Note: the PDK is modified. The flow below ran on IHP SG13G2 with a modified .lib file, in which the cells' delays, pin capacitances and power were randomly rescaled. The results are therefore not those of the original IHP SG13G2. The other PDK files (.lef, .gds, wire RC) are unchanged.

**src/rtl/expipe_pkg.sv**
```systemverilog
// Shared execution-pipeline types: the CDB result record and per-instance defaults.
package expipe_pkg;

  localparam int XLEN             = 32;
  localparam int ROB_IDX_W        = 5;
  localparam int EU_CDB_BUF_DEPTH = 4;

  typedef struct packed {
    logic [ROB_IDX_W-1:0] rob_idx;
    logic [XLEN-1:0]      value;
    logic                 except_raised;
  } cdb_data_t;

  function automatic bit is_pow2(input int n);
    return (n > 0) && ((n & (n - 1)) == 0);
  endfunction

endpackage

```
**src/rtl/eu_cdb_buffer_modn_counter.sv**
```systemverilog
// Wrapping W-bit pointer with increment enable and synchronous clear.
module modn_counter #(
  parameter int W = 2
) (
  input  logic         clk_i,
  input  logic         rst_n_i,
  input  logic         clr_i,
  input  logic         en_i,
  output logic [W-1:0] cnt_o
);

  logic [W-1:0] cnt_q, cnt_d;

  // Clear wins over increment so a flush discards a concurrent advance.
  always_comb begin
    cnt_d = cnt_q;
    if (clr_i)     cnt_d = '0;
    else if (en_i) cnt_d = cnt_q + W'(1);
  end

  always_ff @(posedge clk_i or negedge rst_n_i) begin
    if (!rst_n_i) cnt_q <= '0;
    else          cnt_q <= cnt_d;
  end

  assign cnt_o = cnt_q;

endmodule

```
**src/rtl/eu_cdb_buffer.sv**
```systemverilog
// Circular result FIFO between one execution unit and its low-priority CDB port.
module eu_cdb_buffer
  import expipe_pkg::*;
#(
  parameter int DEPTH = EU_CDB_BUF_DEPTH
) (
  input  logic                     clk_i,
  input  logic                     rst_n_i,
  input  logic                     flush_i,
  input  logic                     eu_valid_i,
  output logic                     eu_ready_o,
  input  cdb_data_t                eu_data_i,
  output logic                     cdb_valid_o,
  input  logic                     cdb_ready_i,
  output cdb_data_t                cdb_data_o,
  output logic [$clog2(DEPTH):0]   count_o
);

  localparam int AW = $clog2(DEPTH);
  localparam int CW = AW + 1;
  localparam logic [CW-1:0] FULL = CW'(DEPTH);

  cdb_data_t         mem [DEPTH];
  logic [AW-1:0]     head_q, tail_q;
  logic [CW-1:0]     count_q, count_d;
  logic              push, pop;

  // Handshake: a transfer happens on a rising edge where valid and ready are both
  // high; ready/valid here depend only on occupancy, and flush voids either transfer.
  assign eu_ready_o  = (count_q != FULL);
  assign cdb_valid_o = (count_q != '0);
  assign push        = eu_valid_i & eu_ready_o & ~flush_i;
  assign pop         = cdb_valid_o & cdb_ready_i & ~flush_i;

  modn_counter #(.W(AW)) u_head (
    .clk_i   (clk_i),
    .rst_n_i (rst_n_i),
    .clr_i   (flush_i),
    .en_i    (pop),
    .cnt_o   (head_q)
  );

  modn_counter #(.W(AW)) u_tail (
    .clk_i   (clk_i),
    .rst_n_i (rst_n_i),
    .clr_i   (flush_i),
    .en_i    (push),
    .cnt_o   (tail_q)
  );

  always_comb begin
    count_d = count_q;
    if (flush_i) begin
      count_d = '0;
    end else begin
      case ({push, pop})
        2'b10:   count_d = count_q + CW'(1);
        2'b01:   count_d = count_q - CW'(1);
        default: count_d = count_q;
      endcase
    end
  end

  always_ff @(posedge clk_i or negedge rst_n_i) begin
    if (!rst_n_i) count_q <= '0;
    else          count_q <= count_d;
  end

  // Storage is deliberately unreset; empty-state output is masked instead.
  always_ff @(posedge clk_i) begin
    if (push) mem[tail_q] <= eu_data_i;
  end

  assign cdb_data_o = cdb_valid_o ? mem[head_q] : '0;
  assign count_o    = count_q;

`ifndef SYNTHESIS
  a_depth_legal: assert property (@(posedge clk_i) (DEPTH >= 2) && is_pow2(DEPTH));
  a_no_push_full: assert property (@(posedge clk_i) disable iff (!rst_n_i)
    (count_q == FULL) |-> !push);
  a_no_pop_empty: assert property (@(posedge clk_i) disable iff (!rst_n_i)
    (count_q == '0) |-> !pop);
  a_count_bound: assert property (@(posedge clk_i) disable iff (!rst_n_i)
    count_q <= FULL);
  a_head_stable: assert property (@(posedge clk_i) disable iff (!rst_n_i)
    (cdb_valid_o && !cdb_ready_i && !flush_i) |=> $stable(cdb_data_o));
`endif

endmodule

```
**config.mk**
```make
export PLATFORM = ihp-sg13g2
export DESIGN_NAME = eu_cdb_buffer
export DESIGN_NICKNAME = d
export VERILOG_FILES = /design/src/rtl/expipe_pkg.sv /design/src/rtl/eu_cdb_buffer_modn_counter.sv /design/src/rtl/eu_cdb_buffer.sv
export SDC_FILE = /design/constraint.sdc
export NUM_CORES = 1
export LEC_CHECK = 0
export BUFFER_PORTS_ARGS = -buffer_cell sg13g2_buf_2
export CAP_MARGIN = 10
export CORE_ASPECT_RATIO = 1.75
export CORE_MARGIN = 20
export CORE_UTILIZATION = 45
export DETAILED_ROUTE_END_ITERATION = 6
export LIB_FILES = /design/modified/sg13g2_stdcell_typ_1p20V_25C.lib
export PLACE_DENSITY = 0.66
export RECOVER_POWER = 50
export SLEW_MARGIN = 40
export SYNTH_ARGS = -nofsm -noshare
export SYNTH_HDL_FRONTEND = slang
export SYNTH_SLANG_ARGS = --single-unit
```
**constraint.sdc**
```tcl
create_clock -name clk_i -period 3.5 [get_ports clk_i]
set_clock_uncertainty 0.05 [all_clocks]
set_input_delay 0.525 -clock clk_i [delete_from_list [all_inputs] [get_ports clk_i]]
set_output_delay 0.525 -clock clk_i [all_outputs]
set_load 0.005 [all_outputs]
```
**ihp-sg13g2_excerpts/config.mk**
```make
# Some lines of ihp-sg13g2/config.mk
# The design's config.mk overrides what is set with ?=.
export DONT_USE_CELLS += \
sg13g2_lgcp_1 \
sg13g2_sighold \
sg13g2_slgcp_1 \
sg13g2_dfrbp_2
export MIN_ROUTING_LAYER    ?= Metal2
export MAX_ROUTING_LAYER    ?= Metal5
```
**ihp-sg13g2_excerpts/tech.lef**
```lef
# Some lines of ihp-sg13g2/lef/sg13g2_tech.lef
LAYER Metal1
  TYPE ROUTING ;
  DIRECTION HORIZONTAL ;
  PITCH 0.42 ;
  WIDTH 0.16 ;
END Metal1
LAYER Metal2
  TYPE ROUTING ;
  DIRECTION VERTICAL ;
  PITCH 0.48 ;
  WIDTH 0.20 ;
END Metal2
LAYER Metal3
  TYPE ROUTING ;
  DIRECTION HORIZONTAL ;
  PITCH 0.42 ;
  WIDTH 0.20 ;
END Metal3
LAYER Metal4
  TYPE ROUTING ;
  DIRECTION VERTICAL ;
  PITCH 0.48 ;
  WIDTH 0.20 ;
END Metal4
LAYER Metal5
  TYPE ROUTING ;
  DIRECTION HORIZONTAL ;
  PITCH 0.42 ;
  WIDTH 0.20 ;
END Metal5
# Some lines of ihp-sg13g2/lef/sg13g2_stdcell.lef
SITE CoreSite
  CLASS CORE ;
  SIZE 0.48 BY 3.78 ;
END CoreSite
```
**ihp-sg13g2_excerpts/setRC.tcl**
```tcl
# Some lines of ihp-sg13g2/setRC.tcl
# kohm/um and pF/um, for estimates until the routed wires are extracted.
set_layer_rc -layer Metal2 -resistance 2.53519E-03 -capacitance 1.69121E-04
set_layer_rc -layer Metal3 -resistance 1.54329E-03 -capacitance 1.82832E-04
set_layer_rc -layer Metal4 -resistance 6.31424E-04 -capacitance 1.66454E-04
set_layer_rc -layer Metal5 -resistance 6.84051E-04 -capacitance 8.57431E-05
set_wire_rc -signal -resistance 2.07259E-03 -capacitance 1.73072E-04
set_wire_rc -clock -resistance 2.48603E-03 -capacitance 1.44812E-04
```
**ihp-sg13g2_excerpts/modified/cells.lib**
```liberty
/* modified .lib: these are not the original PDK's values */
/* Excerpt of the modified library that the flow read. Cells: for some kinds of gate, the type with
   the most total area after synthesis of run 1. It also covers part of the worst setup path after
   layout of run 1. Delay tables are given for some arcs of that path, cut to the rows and columns
   near its slews and loads. Where several tables fit an arc's edges, the slowest sets its delay;
   tables that set no delay on this path are left out. The other tables are samples, cut to their
   first index points. Everything else is left out. */
/* /design/modified/sg13g2_stdcell_typ_1p20V_25C.lib (modified) */
library (sg13g2_stdcell_typ_1p20V_25C) {
  delay_model : table_lookup;
  capacitive_load_unit (1,pf);
  leakage_power_unit : "1pW";
  time_unit : "1ns";
  voltage_unit : "1V";
  input_threshold_pct_fall : 50;
  input_threshold_pct_rise : 50;
  nom_voltage : 1.2;
  output_threshold_pct_fall : 50;
  output_threshold_pct_rise : 50;
  slew_lower_threshold_pct_fall : 20;
  slew_lower_threshold_pct_rise : 20;
  slew_upper_threshold_pct_fall : 80;
  slew_upper_threshold_pct_rise : 80;
  power_lut_template (POWER_7x7ds1) {
    variable_1 : input_transition_time;
    variable_2 : total_output_net_capacitance;
  }
  lu_table_template (TIMING_DELAY_7x7ds1) {
    variable_1 : input_net_transition;
    variable_2 : total_output_net_capacitance;
  }
  power_lut_template (passive_POWER_7x1ds1) {
    variable_1 : input_transition_time;
  }
  cell (sg13g2_a21oi_1) {
    area : 9.072;
    cell_leakage_power : 136.228;
    pin (Y) {
      direction : "output";
      function : "!((A1*A2)+B1)";
      timing () {
        related_pin : "A1";
        timing_sense : negative_unate;
        timing_type : combinational;
        cell_rise (TIMING_DELAY_7x7ds1) {
          index_1 ("0.0186, 0.0966");
          index_2 ("0.001, 0.0234, 0.039");
          values ( \
            "0.0844384, 0.321665, 0.483725", \
            "0.130766, 0.380092, 0.542914" \
          );
        }
      }
    }
    pin (A1) {
      direction : "input";
      capacitance : 0.002381;
    }
    pin (A2) {
      direction : "input";
      capacitance : 0.0024091;
    }
    pin (B1) {
      direction : "input";
      capacitance : 0.00227385;
    }
  }
  cell (sg13g2_and2_1) {
    area : 9.072;
    cell_leakage_power : 115.592;
    pin (X) {
      direction : "output";
      function : "(A*B)";
      timing () {
        related_pin : "B";
        timing_sense : positive_unate;
        timing_type : combinational;
        cell_fall (TIMING_DELAY_7x7ds1) {
          index_1 ("0.0186, 0.0966");
          index_2 ("0.001, 0.0234");
          values ( \
            "0.0700471, 0.13448", \
            "0.110997, 0.176719" \
          );
        }
      }
    }
    pin (A) {
      direction : "input";
      capacitance : 0.00264426;
    }
    pin (B) {
      direction : "input";
      capacitance : 0.00263756;
    }
  }
  cell (sg13g2_buf_1) {
    area : 7.2576;
    pin (X) {
      direction : "output";
      function : "A";
      timing () {
        related_pin : "A";
        timing_sense : positive_unate;
        timing_type : combinational;
        cell_rise (TIMING_DELAY_7x7ds1) {
          index_1 ("0.174, 0.3294");
          index_2 ("0.039, 0.0648, 0.108");
          values ( \
            "0.355809, 0.475223, 0.67471", \
            "0.408669, 0.527543, 0.726796" \
          );
        }
      }
    }
    pin (A) {
      direction : "input";
      capacitance : 0.00233129;
    }
  }
  cell (sg13g2_buf_16) {
    area : 45.36;
    cell_leakage_power : 1690.18;
    pin (X) {
      direction : "output";
      function : "A";
      internal_power () {
        related_pin : "A";
        rise_power (POWER_7x7ds1) {
          index_1 ("0.0186, 0.0966, 0.174");
          index_2 ("0.001, 0.3744, 0.624");
          values ( \
            "0.0564006, 0.0627645, 0.0631887", \
            "0.0555137, 0.0599308, 0.0613967", \
            "0.0564171, 0.0589628, 0.0594016" \
          );
        }
      }
    }
    pin (A) {
      direction : "input";
      capacitance : 0.0175614;
    }
  }
  cell (sg13g2_buf_2) {
    area : 9.072;
    pin (X) {
      direction : "output";
      function : "A";
      timing () {
        related_pin : "A";
        timing_sense : positive_unate;
        timing_type : combinational;
        cell_fall (TIMING_DELAY_7x7ds1) {
          index_1 ("0.0186, 0.0966");
          index_2 ("0.001, 0.0468, 0.078");
          values ( \
            "0.101339, 0.203463, 0.261792", \
            "0.161566, 0.265847, 0.324318" \
          );
        }
      }
    }
    pin (A) {
      direction : "input";
      capacitance : 0.00269784;
    }
  }
  cell (sg13g2_dfrbpq_1) {
    area : 48.9888;
    cell_leakage_power : 918.929;
    pin (Q) {
      direction : "output";
      function : "IQ";
      timing () {
        related_pin : "CLK";
        timing_sense : non_unate;
        timing_type : rising_edge;
        cell_rise (TIMING_DELAY_7x7ds1) {
          index_1 ("0.0186, 0.0966, 0.174");
          index_2 ("0.039, 0.0648");
          values ( \
            "0.474121, 0.602768", \
            "0.54261, 0.670616", \
            "0.588321, 0.716308" \
          );
        }
      }
    }
    pin (CLK) {
      direction : "input";
      capacitance : 0.00238192;
      internal_power () {
        rise_power (passive_POWER_7x1ds1) {
          index_1 ("0.0186, 0.0966");
          values ( \
            "0.00872697, 0.0084218" \
          );
        }
      }
    }
    pin (D) {
      direction : "input";
      capacitance : 0.00122087;
    }
    pin (RESET_B) {
      direction : "input";
      capacitance : 0.00437453;
    }
    ff (IQ,IQN) {
      clear : "RESET_B'";
      clocked_on : "CLK";
      next_state : "D";
    }
  }
  cell (sg13g2_inv_1) {
    area : 5.4432;
    cell_leakage_power : 64.8933;
    pin (Y) {
      direction : "output";
      function : "!(A)";
      timing () {
        related_pin : "A";
        timing_sense : negative_unate;
        timing_type : combinational;
        cell_rise (TIMING_DELAY_7x7ds1) {
          index_1 ("0.0186, 0.0966, 0.174");
          index_2 ("0.001, 0.0234");
          values ( \
            "0.0289962, 0.119705", \
            "0.0561651, 0.179604", \
            "0.0697376, 0.227052" \
          );
        }
      }
    }
    pin (A) {
      direction : "input";
      capacitance : 0.00246601;
    }
  }
  cell (sg13g2_mux2_1) {
    area : 18.144;
    cell_leakage_power : 332.558;
    pin (X) {
      direction : "output";
      function : "(!S*A0)+(S*A1)";
      internal_power () {
        related_pin : "S";
        rise_power (POWER_7x7ds1) {
          index_1 ("0.0186, 0.0966, 0.174");
          index_2 ("0.001, 0.0234");
          values ( \
            "0.00798756, 0.00832249", \
            "0.00790718, 0.00822512", \
            "0.00787972, 0.00813536" \
          );
        }
      }
    }
    pin (A0) {
      direction : "input";
      capacitance : 0.00236347;
    }
    pin (A1) {
      direction : "input";
      capacitance : 0.00245192;
    }
    pin (S) {
      direction : "input";
      capacitance : 0.00429276;
    }
  }
  cell (sg13g2_mux4_1) {
    area : 38.1024;
    pin (X) {
      direction : "output";
      function : "(A0*(!S0*!S1))+(A1*(S0*!S1))+(A2*(!S0*S1))+(A3*(S0*S1))";
      timing () {
        related_pin : "S0";
        timing_sense : negative_unate;
        timing_type : combinational;
        when : "(A2 * !A3 * S1)";
        cell_fall (TIMING_DELAY_7x7ds1) {
          index_1 ("0.3294, 0.6408");
          index_2 ("0.001, 0.0234, 0.039");
          values ( \
            "0.510579, 0.64908, 0.717422", \
            "0.606075, 0.745037, 0.813152" \
          );
        }
      }
    }
    pin (A0) {
      direction : "input";
      capacitance : 0.00236504;
    }
    pin (A1) {
      direction : "input";
      capacitance : 0.00234578;
    }
    pin (A2) {
      direction : "input";
      capacitance : 0.00236389;
    }
    pin (A3) {
      direction : "input";
      capacitance : 0.00241639;
    }
    pin (S0) {
      direction : "input";
      capacitance : 0.00701146;
    }
    pin (S1) {
      direction : "input";
      capacitance : 0.00426534;
    }
  }
  cell (sg13g2_nand3_1) {
    area : 9.072;
    cell_leakage_power : 85.4411;
    pin (Y) {
      direction : "output";
      function : "!(A*B*C)";
      timing () {
        related_pin : "A";
        timing_sense : negative_unate;
        timing_type : combinational;
        cell_rise (TIMING_DELAY_7x7ds1) {
          index_1 ("0.0186, 0.0966");
          index_2 ("0.001, 0.0234, 0.039");
          values ( \
            "0.0245939, 0.0858117, 0.127321", \
            "0.0473224, 0.127073, 0.169917" \
          );
        }
      }
    }
    pin (A) {
      direction : "input";
      capacitance : 0.00236141;
    }
    pin (B) {
      direction : "input";
      capacitance : 0.00246778;
    }
    pin (C) {
      direction : "input";
      capacitance : 0.00244292;
    }
  }
  cell (sg13g2_nor2_1) {
    area : 7.2576;
    cell_leakage_power : 94.5328;
    pin (Y) {
      direction : "output";
      function : "!(A+B)";
      timing () {
        related_pin : "A";
        timing_sense : negative_unate;
        timing_type : combinational;
        cell_rise (TIMING_DELAY_7x7ds1) {
          index_1 ("0.0186, 0.0966");
          index_2 ("0.001, 0.0234, 0.039");
          values ( \
            "0.0738283, 0.304334, 0.462345", \
            "0.115475, 0.35911, 0.517653" \
          );
        }
      }
    }
    pin (A) {
      direction : "input";
      capacitance : 0.00261498;
    }
    pin (B) {
      direction : "input";
      capacitance : 0.00251039;
    }
  }
  cell (sg13g2_o21ai_1) {
    area : 9.072;
    cell_leakage_power : 157.034;
    pin (Y) {
      direction : "output";
      function : "!((A1+A2)*B1)";
      timing () {
        related_pin : "A1";
        timing_sense : negative_unate;
        timing_type : combinational;
        cell_rise (TIMING_DELAY_7x7ds1) {
          index_1 ("0.0186, 0.0966, 0.174");
          index_2 ("0.001, 0.0234");
          values ( \
            "0.120315, 0.402529", \
            "0.171627, 0.460858", \
            "0.204991, 0.510777" \
          );
        }
      }
    }
    pin (A1) {
      direction : "input";
      capacitance : 0.0032704;
    }
    pin (A2) {
      direction : "input";
      capacitance : 0.00324038;
    }
    pin (B1) {
      direction : "input";
      capacitance : 0.00311334;
    }
  }
  cell (sg13g2_or3_2) {
    area : 14.5152;
    cell_leakage_power : 248.762;
    pin (X) {
      direction : "output";
      function : "(A+B+C)";
      timing () {
        related_pin : "A";
        timing_sense : positive_unate;
        timing_type : combinational;
        cell_rise (TIMING_DELAY_7x7ds1) {
          index_1 ("0.0186, 0.0966, 0.174");
          index_2 ("0.001, 0.0468");
          values ( \
            "0.113937, 0.226633", \
            "0.180915, 0.294692", \
            "0.228902, 0.345782" \
          );
        }
      }
    }
    pin (A) {
      direction : "input";
      capacitance : 0.00201684;
    }
    pin (B) {
      direction : "input";
      capacitance : 0.0019668;
    }
    pin (C) {
      direction : "input";
      capacitance : 0.00186943;
    }
  }
  cell (sg13g2_tiehi) {
    area : 7.2576;
    cell_leakage_power : 70.26;
    pin (L_HI) {
      direction : "output";
      function : "1";
    }
  }
  cell (sg13g2_xor2_1) {
    area : 14.5152;
    cell_leakage_power : 297.555;
    pin (X) {
      direction : "output";
      function : "(A^B)";
      timing () {
        related_pin : "A";
        timing_sense : non_unate;
        timing_type : combinational;
        cell_rise (TIMING_DELAY_7x7ds1) {
          index_1 ("0.0186, 0.0966");
          index_2 ("0.001, 0.0234");
          values ( \
            "0.0763441, 0.247867", \
            "0.113541, 0.290897" \
          );
        }
      }
    }
    pin (A) {
      direction : "input";
      capacitance : 0.00551546;
    }
    pin (B) {
      direction : "input";
      capacitance : 0.00493019;
    }
  }
}
```
(results with the modified .lib)
# Yosys cells after proc, flatten, opt, wreduce, memory -nomap -nowiden
# Memories as Yosys holds them, arrays and structs flattened.
# Cells that the tools add are included.
[classes]
addsub = 4
mul = 0
n_div = 0
magnitude_cmp = 0
eq_ne = 3
shift = 0
muxes = 9
n_bitwise = 5
reduce_logical = 4
[ops]
columns = ["op", "n"]
rows = [
  ["$mux W38", 1],
  ["$mux W2", 4],
  ["$pmux W3 S2", 1],
  ["$reduce_bool A3 Y1", 2],
  ["$add A2 B1 Y2 const B", 2],
  ["$and A1 B1 Y1", 4],
  ["$reduce_bool A2 Y1", 2],
  ["$add A3 B1 Y3 const B", 1],
  ["$mux W3", 1],
  ["$ne A3 B3 Y1 const B", 1],
  ["$sub A3 B1 Y3 const B", 1],
  ["$eq A2 B1 Y1 const B", 1],
  ["$eq A2 B2 Y1 const B", 1],
  ["$mux W1", 2],
  ["$not A1 Y1", 1],
]
[totals]
register_bits = 7
latchBits = 0
ramBits = 152
mem_bits_ro = 0
input_bits = 43
out_inout_bits = 43
wordCells = 29
mem_count = 1
[mem_list]
columns = ["name", "depth", "width", "read_ports", "rd_ports_with_merged_regs", "write_ports", "line_no", "rtl"]
rows = [
  ["mem", 4, 38, 1, 0, 1, "eu_cdb_buffer.sv:23", "cdb_data_t mem [DEPTH];"],
]

# Depth between registers and ports, before layout
# Gate-level depths: netlist of run 1.
[logic_depth]
depth_word = 6
mapped_depth = 8
mapped_depth_nobuf = 4

# Hierarchy
# From an unflattened synthesis of run 1, not the netlist that was laid out.
[hier_totals]
hier_cells = 469
area_unflattened_um2 = 13515.5
[by_module_without_submodules]
columns = ["module", "n_inst", "cells_per_inst", "area_per_inst_um2", "seq_area_each_um2"]
rows = [
  ["eu_cdb_buffer", 1, 453, 13185.2, 7593.3],
  ["modn_counter", 2, 8, 165.1, 98.0],
]

# Worst setup path before layout of run 1
# Ideal clock, no wire load.
[synth_timing]
path_type = "register to output"
from = "register count_q[0] (netlist: count_o[0])"
to = "output port cdb_data_o[18] in the netlist's numbering"
t_arrival_ps = 1550
required_ps = 2925
slack_ps = 1375
path_stages_with_launch = 7
path_buffers = 4
path_cell_list = "dfrbpq_1 buf_16 or3_2 buf_1 buf_2 buf_1 and2_1"
[synth_rtl]
columns = ["item", "line_no", "rtl"]
rows = [
  ["from (decl)", "eu_cdb_buffer.sv:25", "logic [CW-1:0] count_q, count_d;"],
  ["from (signal assigned)", "eu_cdb_buffer.sv:66", "else count_q <= count_d;"],
  ["to (decl)", "eu_cdb_buffer.sv:15", "output cdb_data_t cdb_data_o,"],
]

# Use of the excerpt's cells after synthesis of run 1
[synth_cell_usage]
columns = ["lib_cell", "n", "area_um2"]
rows = [
  ["dfrbpq_1", 159, 7789.2],
  ["mux2_1", 144, 2612.7],
  ["mux4_1", 38, 1447.9],
  ["buf_16", 12, 544.3],
  ["and2_1", 41, 372.0],
  ["buf_1", 10, 72.6],
  ["buf_2", 6, 54.4],
  ["a21oi_1", 5, 45.4],
  ["nand3_1", 5, 45.4],
  ["nor2_1", 6, 43.5],
  ["o21ai_1", 4, 36.3],
  ["xor2_1", 2, 29.0],
  ["inv_1", 5, 27.2],
  ["or3_2", 1, 14.5],
  ["tiehi", 1, 7.3],
  ["types not in the excerpt (14)", 36, 551.6],
  ["total", 475, 13693.3],
]

# Slew, load and delay along the final worst setup path of run 1
# Extracted parasitics: loads include the wires, and delays are computed at the effective capacitance, not at the whole load.
[layout_path_start]
path_type = "register to output"
launch_clock_arrival_ns = 0.6822
[layout_arcs]
columns = ["lib_cell", "arc", "edge_in_out", "input_wire_delay_ns", "input_transition_ns", "output_load_pF", "cell_delay_ns", "out_arrival_ns"]
rows = [
  ["dfrbpq_1", "CLK->Q", "rise->rise", 0.0000, 0.0406, 0.0425, 0.5103, 1.1925],
  ["buf_1", "A->X", "rise->rise", 0.0002, 0.3166, 0.0789, 0.5868, 1.7794],
  ["mux4_1", "S0->X", "rise->fall", 0.0026, 0.5392, 0.0036, 0.5907, 2.3728],
  ["and2_1", "B->X", "fall->fall", 0.0000, 0.0882, 0.0106, 0.1345, 2.5073],
  ["buf_2", "A->X", "fall->fall", 0.0002, 0.0534, 0.0078, 0.1435, 2.6510],
]
[layout_path_end]
t_arrival_ns = 2.6511
required_ns = 2.9250
slack_ns = 0.2739

(results with the modified .lib)
==> results of run 1 <==
cell families (layout without fill, tap and decap cells):
group / count (synthesis) / count (layout)
muxes: 190 / 190
DFF: 159 / 159
and+or+nand+nor: 68 / 68
buffers and inverters: 43 / 186
AOI/OAI and AO/OA: 11 / 11
xor gates and xnor gates: 3 / 3
other: 1 / 152
metrics by stage:
stage	worst slack [ns]	cell area, um2	cells
6_report	0.274	16500	769
5_1_grt	0.0228	16500	769
4_1_cts	0.114	16600	769
3_5_place_dp	0.600	15100	719
3_3_place_gp	0.724	15100	719
2_1_floorplan	1.37	14800	626
worst max path at each step:
stage / endpoint / slack, ns / depth (start not counted)
3_3_place_gp: mem[3][19]$_DFFE_PP_ / 0.72 / 7
3_5_place_dp: mem[3][27]$_DFFE_PP_ / 0.60 / 7
5_1_grt: cdb_data_o[0] / 0.02 / 5
4_1_cts: cdb_data_o[8] / 0.11 / 4
2_1_floorplan: cdb_data_o[18] / 1.37 / 6
6_report: cdb_data_o[0] / 0.27 / 4
power breakdown:
group / switching, mW / total, mW / internal, mW
Sequential: 0.153 / 2.60 / 2.45
Clock: 0.583 / 1.64 / 1.05
Combinational: 0.221 / 0.623 / 0.401
cell type report:
class / count / area [um2] / share of cell area (%)
Clock buffer: 49 / 1500 / 9.10
Clock inverter: 1 / 5.44 / 0.0329
Inverter: 5 / 27.2 / 0.165
Multi-Input combinational cell: 272 / 4980 / 30.1
Sequential cell: 159 / 7790 / 47.1
Tie cell: 152 / 1100 / 6.67
Timing Repair Buffer: 131 / 1130 / 6.82
layout by cell type, fill, tap and decap left out, drive strengths merged:
cell type,Yosys,final
nand2b,1,1
xor2,2,2
buf,38,180
a21o,1,1
mux4,38,38
nor3,2,2
a21oi,6,6
nor4,1,1
or3,1,1
mux2,152,152
xnor2,1,1
inv,5,6
nand2,6,6
nor2,7,7
tiehi,1,152
o21ai,4,4
and3,1,1
nand4,1,1
and2,41,41
dfrbpq,159,159
nand3b,2,2
nand3,5,5
layer usage:
| layer | track usage (%) | vias to the layer above |
|---|---|---|
| Metal3 | 10.8 | 55 |
| Metal4 | 0.0579 | 0 |
| Metal2 | 17.9 | 2033 |
| Metal5 | 0 | - |
| Metal1 | - | 2334 |
critical path: cells and delay by family (launching register included):
family	cells	cell delay (ns)
buf+inv	2	0.73
simple gates	1	0.13
mux	1	0.59
flops	1	0.51
state kept, by name (all words and copies together), names as in the netlist:
register      flops
mem             152
count_o           3
u_head.cnt_o      2
u_tail.cnt_o      2
==> summary.txt, run 1 <==
Yosys
  • Ys flop type: dfrbpq_1
  • Top-count cell post-synth: dfrbpq_1
  • Largest family of logic cells by synthesized area: multiplexers
  • Cell taking the most area after synthesis: dfrbpq_1
  • Commonest cells in the netlist: 159 x dfrbpq_1, 144 x mux2_1, 41 x and2_1, 38 x mux4_1, 12 x buf_16
  • Post-synthesis simple-gate area fraction: ~4.5%
  • Top post-synthesis cells by area: dfrbpq_1 57%, mux2_1 19%, mux4_1 11%
  • Yosys warns: 1
  • Sequential share of the synthesized area: a little under three fifths
  • Xor/xnor share of the synthesized area: less than 1%
  • Post-synthesis compound-gate area fraction: 0.795%
  • Post-Syn Instances: between 400 and 500
  • Post-synthesis cell type count: 29
  • Avg Cell Area, Syn: just under 30 um2
  • Post-Syn Area: around 14000 um2
  • Post-synthesis mux area share: between 30% and 40%
  • Seq cells post-synth: between 150 and 200
  • Post-synth top area share: roughly 57%

Die
  • # IOs: 86
  • Total die area: approximately 47000 um2
  • Core area: 29800 um2
  • Die width: roughly 170 um
  • Cell Rows: 60
  • DIE HEIGHT: approximately 270 um
  • Initial Util: a little under half
  • Tapcell Cnt: 0

Setup path
  • CP Class: reg2out
  • Setup crit end kind: output pin
  • Worst reg2reg startpoint: count_o[0]$_DFFE_PN0P_
  • Slowest stage delay, CP: around 0.59 ns
  • Startpoint types: flip-flop
  • FF-to-FF setup slack: approximately 0.64 ns
  • Crit-path slowest cell: buf_1
  • CP required: around 3 ns
  • FF-to-FF End: mem[0][13]$_DFFE_PP_
  • Crit path max fanout: 7
  • Setup crit start: u_head.cnt_o[0]$_DFFE_PN0P_
  • Worst reg2reg path depth: 6
  • CP Data Arrival Time: approximately 2.7 ns
  • Worst path cell trace: buf_1, mux4_1, and2_1, buf_2

Routing
  • Total Wirelength: approximately 23 mm
  • Routed vias: 4422
  • # DRC: 0
  • Post-DR wirelength/cell: ~30 um
  • Top sig layer: Metal4
  • Iter 0 DRT Violations: 179
  • First-pass DRT Iterations: 4
  • Metal4 Routed Length: 320 um
  • Routed Antenna Nets: 0
  • Detailed-route vias per instance: 5.75
  • DR WL Metal3: 9.98 mm
  • DRT Metal2 WL: roughly 13 mm

Timing
  • Final hold viol count: 0
  • Slew margin rel.: 75.9%
  • Max-fanout violation count: 1
  • WHS: between 0.05 and 0.06 ns
  • RSZ-0062 raised after global routing: false
  • Worst Max-Slew Pin Slew: about 0.60 ns
  • Fmax: slightly above 300 MHz
  • TNS Setup: 0 ns
  • Tmin final: 3.23 ns
  • Slew Limit Fails: 0
  • # setup viols final: 0
  • Final Cycle Share: just over 90%

Clock network
  • Postcts setup bufs: 0
  • CTS Hold Buffers Added: 0
  • CTS Buf Count: a little under 50
  • H-tree depth: 5
  • CTS sink count: around 160
  • Clock latency at the later pin of the worst-skew pair: 0.68 ns
  • Post_cts resized: 0
  • Clk buf depth: 3
  • Reg clk slew, reported paths: approximately 0.040 ns
  • CTS tree: done
  • Root buffer cell: buf_8

Global routing
  • Largest net degree at the start of global routing: 17
  • Vias in the first global route: slightly above 5000
  • GRT overflow: 0
  • Initial antenna violation count: 0
  • Total GRT Usage: 7.00%
  • First-pass GRT wire length: ~36 mm

Cells and area
  • Syn-to-layout area delta: 20.8%
  • Fraction of layout instances using a drive strength above 1: 19.0%
  • Final core occ: between 50% and 60%
  • N_diodes: 0
  • FILL cells: 1531
  • Final net count: between 800 and 900

Pwr
  • Final total power: around 4.9 mW
  • Leak Pwr: 1210 nW
  • P per Cell Area: 294 nW/um2
  • VDD IR max: roughly 3.6 mV

Min path
  • Worst Hold Launch: flush_i
  • Worst Hold Class: in2reg
  • WHS Endpoint: u_head.cnt_o[1]$_DFFE_PN0P_
  • Min-Delay Path Depth: 2

Placed design
  • Routability cong.: 0.524
  • Port bufs: 85
  • Detail Placement HPWL: approximately 17 mm

Run status
  • Status: finished with violations
  • Failing checks: max-fanout violations

Run
  • MaxCap Viol Count: 0
Power figures use the tool's default switching activity.
==> run 2: changes to the inputs <==
BUFFER_PORTS_ARGS = -buffer_cell sg13g2_buf_1   (was -buffer_cell sg13g2_buf_2)
(results with the modified .lib)
==> run 2 against run 1 <==
- the run still ends with max-fanout violations unresolved
- first-iteration DRC count decreased by 11%
- register-to-register slack worse by 0.25 ns
- worst setup slack improved by 0.013 ns
- critical path type unchanged
==> summary.txt, run 2 (synthesis gave the netlist of run 1 again) <==
Die
  • Core area: 29800 um2 (unchanged)
  • Tapcell Cnt: 0 (unchanged)
  • Initial Util: 45.9% (unchanged)
  • # IOs: 86 (unchanged)
  • DIE HEIGHT: 271 um (unchanged)
  • Total die area: 46500 um2 (unchanged)
  • Die width: 172 um (unchanged)
  • Cell Rows: 60 (unchanged)

Cells and area
  • Largest register FFs: 152 (unchanged)
  • Syn-to-layout area delta: 20.0%
  • Most frequent cells in the layout: 158 x dfrbpq_1, 152 x tiehi, 144 x mux2_1
  • FILL cells: 1508 (-1.5%)
  • Multi-input logic area: 4980 um2 (unchanged)
  • Commonest non-fill, non-tap cell in the layout: dfrbpq_1
  • Register area: 7790 um2 (about the same)
  • Final core occ: 55.1% (-0.33 points)
  • Reg with most FFs: mem
  • Post-route cell area: 16400 um2 (-0.60%)
  • N_diodes: 0 (unchanged)
  • Final net count: 815 (+0.25%)
  • Fraction of layout instances using a drive strength above 1: 8.69% (-10 points)

Setup path
  • Worst path cell trace: buf_1, mux4_1, and2_1, buf_1
  • Startpoint types: flip-flop
  • CP Class: reg2out
  • Setup crit end kind: output pin
  • CP required: 2.92 ns (about the same)
  • Top Family by Delay on Critical Path: buffers and inverters
  • Slowest stage delay, CP: 0.61 ns (+0.02 ns)
  • CP Data Arrival Time: 2.64 ns (about the same)
  • Crit path max fanout: 8 (+1)
  • Sum of buffers and inverters on the critical path: 2 (unchanged)
  • Crit-path slowest cell: mux4_1
  • Crit path top cell by count: buf_1

Global routing
  • Total GRT Usage: 7.01% (+0.0086 points)
  • First-pass GRT wire length: 36.0 mm (-0.26%)
  • GRT overflow: 0 (unchanged)
  • Initial antenna violation count: 0 (unchanged)
  • Largest net degree at the start of global routing: 17 (unchanged)
  • Vias in the first global route: 4885 (-3.3%)

Run status
  • Failing checks: max-fanout violations
  • Status: finished with violations

Pwr
  • P per Cell Area: 295 nW/um2 (+0.36%)
  • Leak Pwr: 1210 nW (+0.59%)
  • VDD IR max: 5.65 mV (+57%)
  • Final total power: 4.85 mW (-0.25%)

Clock network
  • Postcts setup bufs: 0 (unchanged)
  • CTS sink count: 159 (unchanged)
  • CTS tree: done
  • H-tree depth: 5 (unchanged)
  • Root buffer cell: buf_8
  • CTS Buf Count: 49 (unchanged)
  • Reg clk slew, reported paths: 0.04 ns (about the same)
  • Clk buf depth: 3 (unchanged)
  • Clock latency at the later pin of the worst-skew pair: 0.68 ns (about the same)

Timing
  • Worst Max-Slew Pin Slew: 0.538 ns (-0.0656 ns)
  • Slew margin rel.: 78.5% (+2.6 points)
  • Final Cycle Share: 91.8% (-0.37 points)
  • WHS: 0.0941 ns (+0.0393 ns)
  • # setup viols final: 0 (unchanged)
  • TNS Setup: 0 ns (unchanged)
  • Fmax: 311 MHz (+0.40%)
  • Max-fanout violation count: 1 (unchanged)
  • Final hold viol count: 0 (unchanged)
  • Tmin final: 3.21 ns (-0.0130 ns)
  • Slew Limit Fails: 0 (unchanged)
  • RSZ-0062 raised after global routing: false

Placed design
  • Detail Placement HPWL: 17.8 mm (+3.0%)
  • Port bufs: 85 (unchanged)
  • Cell Area, Placed: 14900 um2 (-0.77%)
  • Routability cong.: 0.519 (-0.92%)

Run
  • MaxCap Viol Count: 0 (unchanged)

Routing
  • Post-DR wirelength/cell: 30.5 um (+1.2%)
  • # DRC: 0 (unchanged)
  • First-pass DRT Iterations: 4 (unchanged)
  • Detailed-route vias per instance: 5.69 (-1.0%)
  • Total Wirelength: 23.5 mm (+1.5%)
  • Iter 0 DRT Violations: 159 (-11%)
  • Routed vias: 4387 (-0.79%)
  • Routed Antenna Nets: 0 (unchanged)

Min path
  • Worst Hold Class: in2reg
[run 2: metal layers]
layer	GRT usage, %	vias to the layer above	wire (um)
Metal1	-	2337	-
Metal4	0.0289	0	246
Metal5	0	-	0
Metal3	10.4	45	9880
Metal2	18.4	2005	13400
[run 2: worst paths after layout]
check	startpoint	endpoint	slack (ns)	cells past startpoint
setup / recovery	u_head.cnt_o[0]$_DFFE_PN0P_	cdb_data_o[31]	0.29	4
hold / removal	flush_i	u_tail.cnt_o[0]$_DFFE_PN0P_	0.09	2
setup reg to reg	count_o[0]$_DFFE_PN0P_	mem[1][28]$_DFFE_PP_	0.39	7
hold reg to reg	mem[2][14]$_DFFE_PP_	mem[2][14]$_DFFE_PP_	0.53	1
max in group asynchronous	rst_n_i	u_tail.cnt_o[1]$_DFFE_PN0P_	2.93	1
min in group asynchronous	rst_n_i	count_o[1]$_DFFE_PN0P_	0.43	1
[run 2: power by group]
part | total, mW | switching (mW) | internal (mW)
registers | 2.61 | 0.159 | 2.45
clock network | 1.64 | 0.583 | 1.05
logic | 0.604 | 0.218 | 0.386
[run 2: area by class of cell]
| class | instances | share of cell area (%) |
|---|---|---|
| clock buffers | 49 | 9.15 |
| clock inverters | 1 | 0.0331 |
| inverters | 5 | 0.166 |
| multi-input cells | 272 | 30.3 |
| flip-flops and latches | 159 | 47.4 |
| tie cells | 152 | 6.71 |
| repair buffers | 133 | 6.25 |
[run 2: stage by stage]
step                cells  setup WS (ns)
floorplan             626           1.37
CTS                   771         0.0849
finish                771          0.287
global route          771         0.0778
detailed placement    721          0.694
global placement      721          0.741
[run 2: what timing repair did]
item	in CTS	in global routing
hold buffers	0	0
endpoints found under the setup margin	0	1
gates resized for setup	0	1
==> run 3: changes to the inputs <==
MAX_ROUTING_LAYER = Metal4   (was default)
(results with the modified .lib)
==> run 3 against run 2 <==
- the run still ends with max-fanout violations unresolved
- non-clock buffer count is the same
- final cell count is the same
- via count grew 0.21%
- critical endpoint unchanged
- largest power group unchanged
==> summary.txt, run 3 (synthesis gave the netlist of run 1 again) <==
Timing
  • Slew margin rel.: 78.6% (+0.11 points)
  • TNS Setup: 0 ns (unchanged)
  • Final Cycle Share: 91.7% (-0.12 points)
  • Tmin final: 3.21 ns (-0.00408 ns)
  • Fmax: 312 MHz (+0.13%)
  • Final worst slack: 0.291 ns (+0.00409 ns)
  • # setup viols final: 0 (unchanged)
  • Final hold viol count: 0 (unchanged)
  • RSZ-0062 raised after global routing: false
  • Max-fanout violation count: 1 (unchanged)
  • Worst Max-Slew Pin Slew: 0.536 ns (-0.00275 ns)
  • Slew Limit Fails: 0 (unchanged)

Routing
  • Post-DR wirelength/cell: 30.5 um (+0.23%)
  • # DRC: 0 (unchanged)
  • Total Wirelength: 23.5 mm (+0.23%)
  • Metal4 Routed Length: 210 um (-15%)
  • First-pass DRT Iterations: 4 (unchanged)
  • Routed vias: 4396 (+0.21%)
  • Detailed-route vias per instance: 5.70 (+0.21%)
  • DR WL Metal3: 9.95 mm (+0.62%)
  • Routed Antenna Nets: 0 (unchanged)
  • DRT Metal2 WL: 13.4 mm (+0.21%)
  • Iter 0 DRT Violations: 146 (-8.2%)

Die
  • Tapcell Cnt: 0 (unchanged)
  • Die width: 172 um (unchanged)
  • Total die area: 46500 um2 (unchanged)
  • # IOs: 86 (unchanged)
  • Cell Rows: 60 (unchanged)
  • DIE HEIGHT: 271 um (unchanged)
  • Initial Util: 45.9% (unchanged)
  • Core area: 29800 um2 (unchanged)

Global routing
  • Metal2 usage: 18.2% (-0.16 points)
  • Vias in the first global route: 4909 (+0.49%)
  • GRT overflow: 0 (unchanged)
  • Initial antenna violation count: 0 (unchanged)
  • First-pass GRT wire length: 36.1 mm (+0.16%)
  • Largest net degree at the start of global routing: 17 (unchanged)
  • Global routing usage on Metal4: 0.0193% (-0.0096 points)
  • Total GRT Usage: 9.67% (+2.7 points)
  • Most used routing layer: Metal2
  • Metal3 Usage GRT: 10.6% (+0.12 points)

Pwr
  • Final total power: 4.85 mW (about the same)
  • Leak Pwr: 1210 nW (unchanged)
  • P per Cell Area: 295 nW/um2 (about the same)
  • VDD IR max: 5.64 mV (-0.31%)

Cells and area
  • Reg with most FFs: mem
  • Syn-to-layout area delta: 20.0% (unchanged)
  • Fraction of layout instances using a drive strength above 1: 8.69% (unchanged)
  • Commonest non-fill, non-tap cell in the layout: dfrbpq_1
  • Largest register FFs: 152 (unchanged)
  • Final net count: 815 (unchanged)
  • N_diodes: 0 (unchanged)
  • Most frequent cells in the layout: 158 x dfrbpq_1, 152 x tiehi, 144 x mux2_1

Setup path
  • Setup crit end kind: output pin
  • CP required: 2.92 ns (about the same)
  • Worst reg2reg path depth: 7 (unchanged)
  • FF-to-FF End: mem[1][28]$_DFFE_PP_
  • Crit path max fanout: 8 (unchanged)
  • CP Data Arrival Time: 2.63 ns (about the same)
  • FF-to-FF setup slack: 0.38 ns (about the same)
  • Startpoint types: flip-flop
  • Worst reg2reg startpoint: count_o[0]$_DFFE_PN0P_
  • CP Class: reg2out

Clock network
  • H-tree depth: 5 (unchanged)
  • CTS Buf Count: 49 (unchanged)
  • Root buffer cell: buf_8
  • Reg clk slew, reported paths: 0.04 ns (about the same)
  • CTS tree: done
  • Clock latency at the later pin of the worst-skew pair: 0.68 ns (about the same)
  • CTS sink count: 159 (unchanged)
  • Postcts setup bufs: 0 (unchanged)
  • Clk buf depth: 3 (unchanged)

Placed design
  • Place WS: 0.694 ns (unchanged)
  • Routability cong.: 0.644 (+24%)
  • Port bufs: 85 (unchanged)
  • Detail Placement HPWL: 17.8 mm (unchanged)

Min path
  • Worst Hold Launch: flush_i
  • Worst Hold Class: in2reg
  • WHS Endpoint: u_tail.cnt_o[0]$_DFFE_PN0P_
  • Min-Delay Path Depth: 2 (unchanged)

Run
  • MaxCap Viol Count: 0 (unchanged)

Run status
  • Failing checks: max-fanout violations
  • Status: finished with violations
==> run 3: final cells by class <==
class / instances / area (um2)
sequential: 159 / 7790
inverter: 5 / 27.2
tie: 152 / 1100
fill: 1508 / 13400
timing repair buffer: 133 / 1030
clock inverter: 1 / 5.44
multi-input combinational: 272 / 4980
clock buffer: 49 / 1500
==> run 3: worst max-delay path by stage <==
| stage | startpoint | endpoint | slack, ns |
|---|---|---|---|
| final | u_head.cnt_o[0]$_DFFE_PN0P_ | cdb_data_o[31] | 0.29 |
| after global routing | count_o[2]$_DFFE_PN0P_ | cdb_data_o[15] | 0.08 |
| after CTS | u_head.cnt_o[0]$_DFFE_PN0P_ | cdb_data_o[17] | 0.08 |
| after detailed placement | eu_valid_i | mem[0][15]$_DFFE_PP_ | 0.69 |
| after global placement | eu_valid_i | mem[2][15]$_DFFE_PP_ | 0.74 |
| after floorplan | count_o[0]$_DFFE_PN0P_ | cdb_data_o[18] | 1.37 |
==> run 3: worst max-delay path: stages, from the launching register on <==
cell	delay, ns
dfrbpq_2	0.52
buf_1	0.56
mux4_1	0.61
and2_1	0.13
buf_1	0.14
==> run 3: stage by stage <==
step / utilization [%] / hold WS (ns) / cells / cell area (um2)
4_1_cts: 55.2 / 0.0727 / 771 / 16500
5_1_grt: 55.1 / 0.0712 / 771 / 16400
3_5_place_dp: 50.1 / 0.517 / 721 / 14900
3_3_place_gp: 50.1 / 0.497 / 721 / 14900
6_report: 55.1 / 0.0955 / 771 / 16400
2_1_floorplan: - / 0.468 / 626 / 14800
==> run 3: metal layers <==
layer	share of wire, %	vias up
Metal5	0	-
Metal4	0.89	0
Metal3	42	47
Metal2	57	2015
Metal1	-	2334
==> run 3: power by group <==
group          total, mW  switching (mW)  internal, mW
Clock               1.64           0.584          1.05
Sequential          2.61           0.159          2.45
Combinational      0.605           0.218         0.386
==> run 3: repair_timing <==
item,in CTS,in global routing
hold buffers,0,0
resized for setup,0,1
setup endpoints to repair,0,1
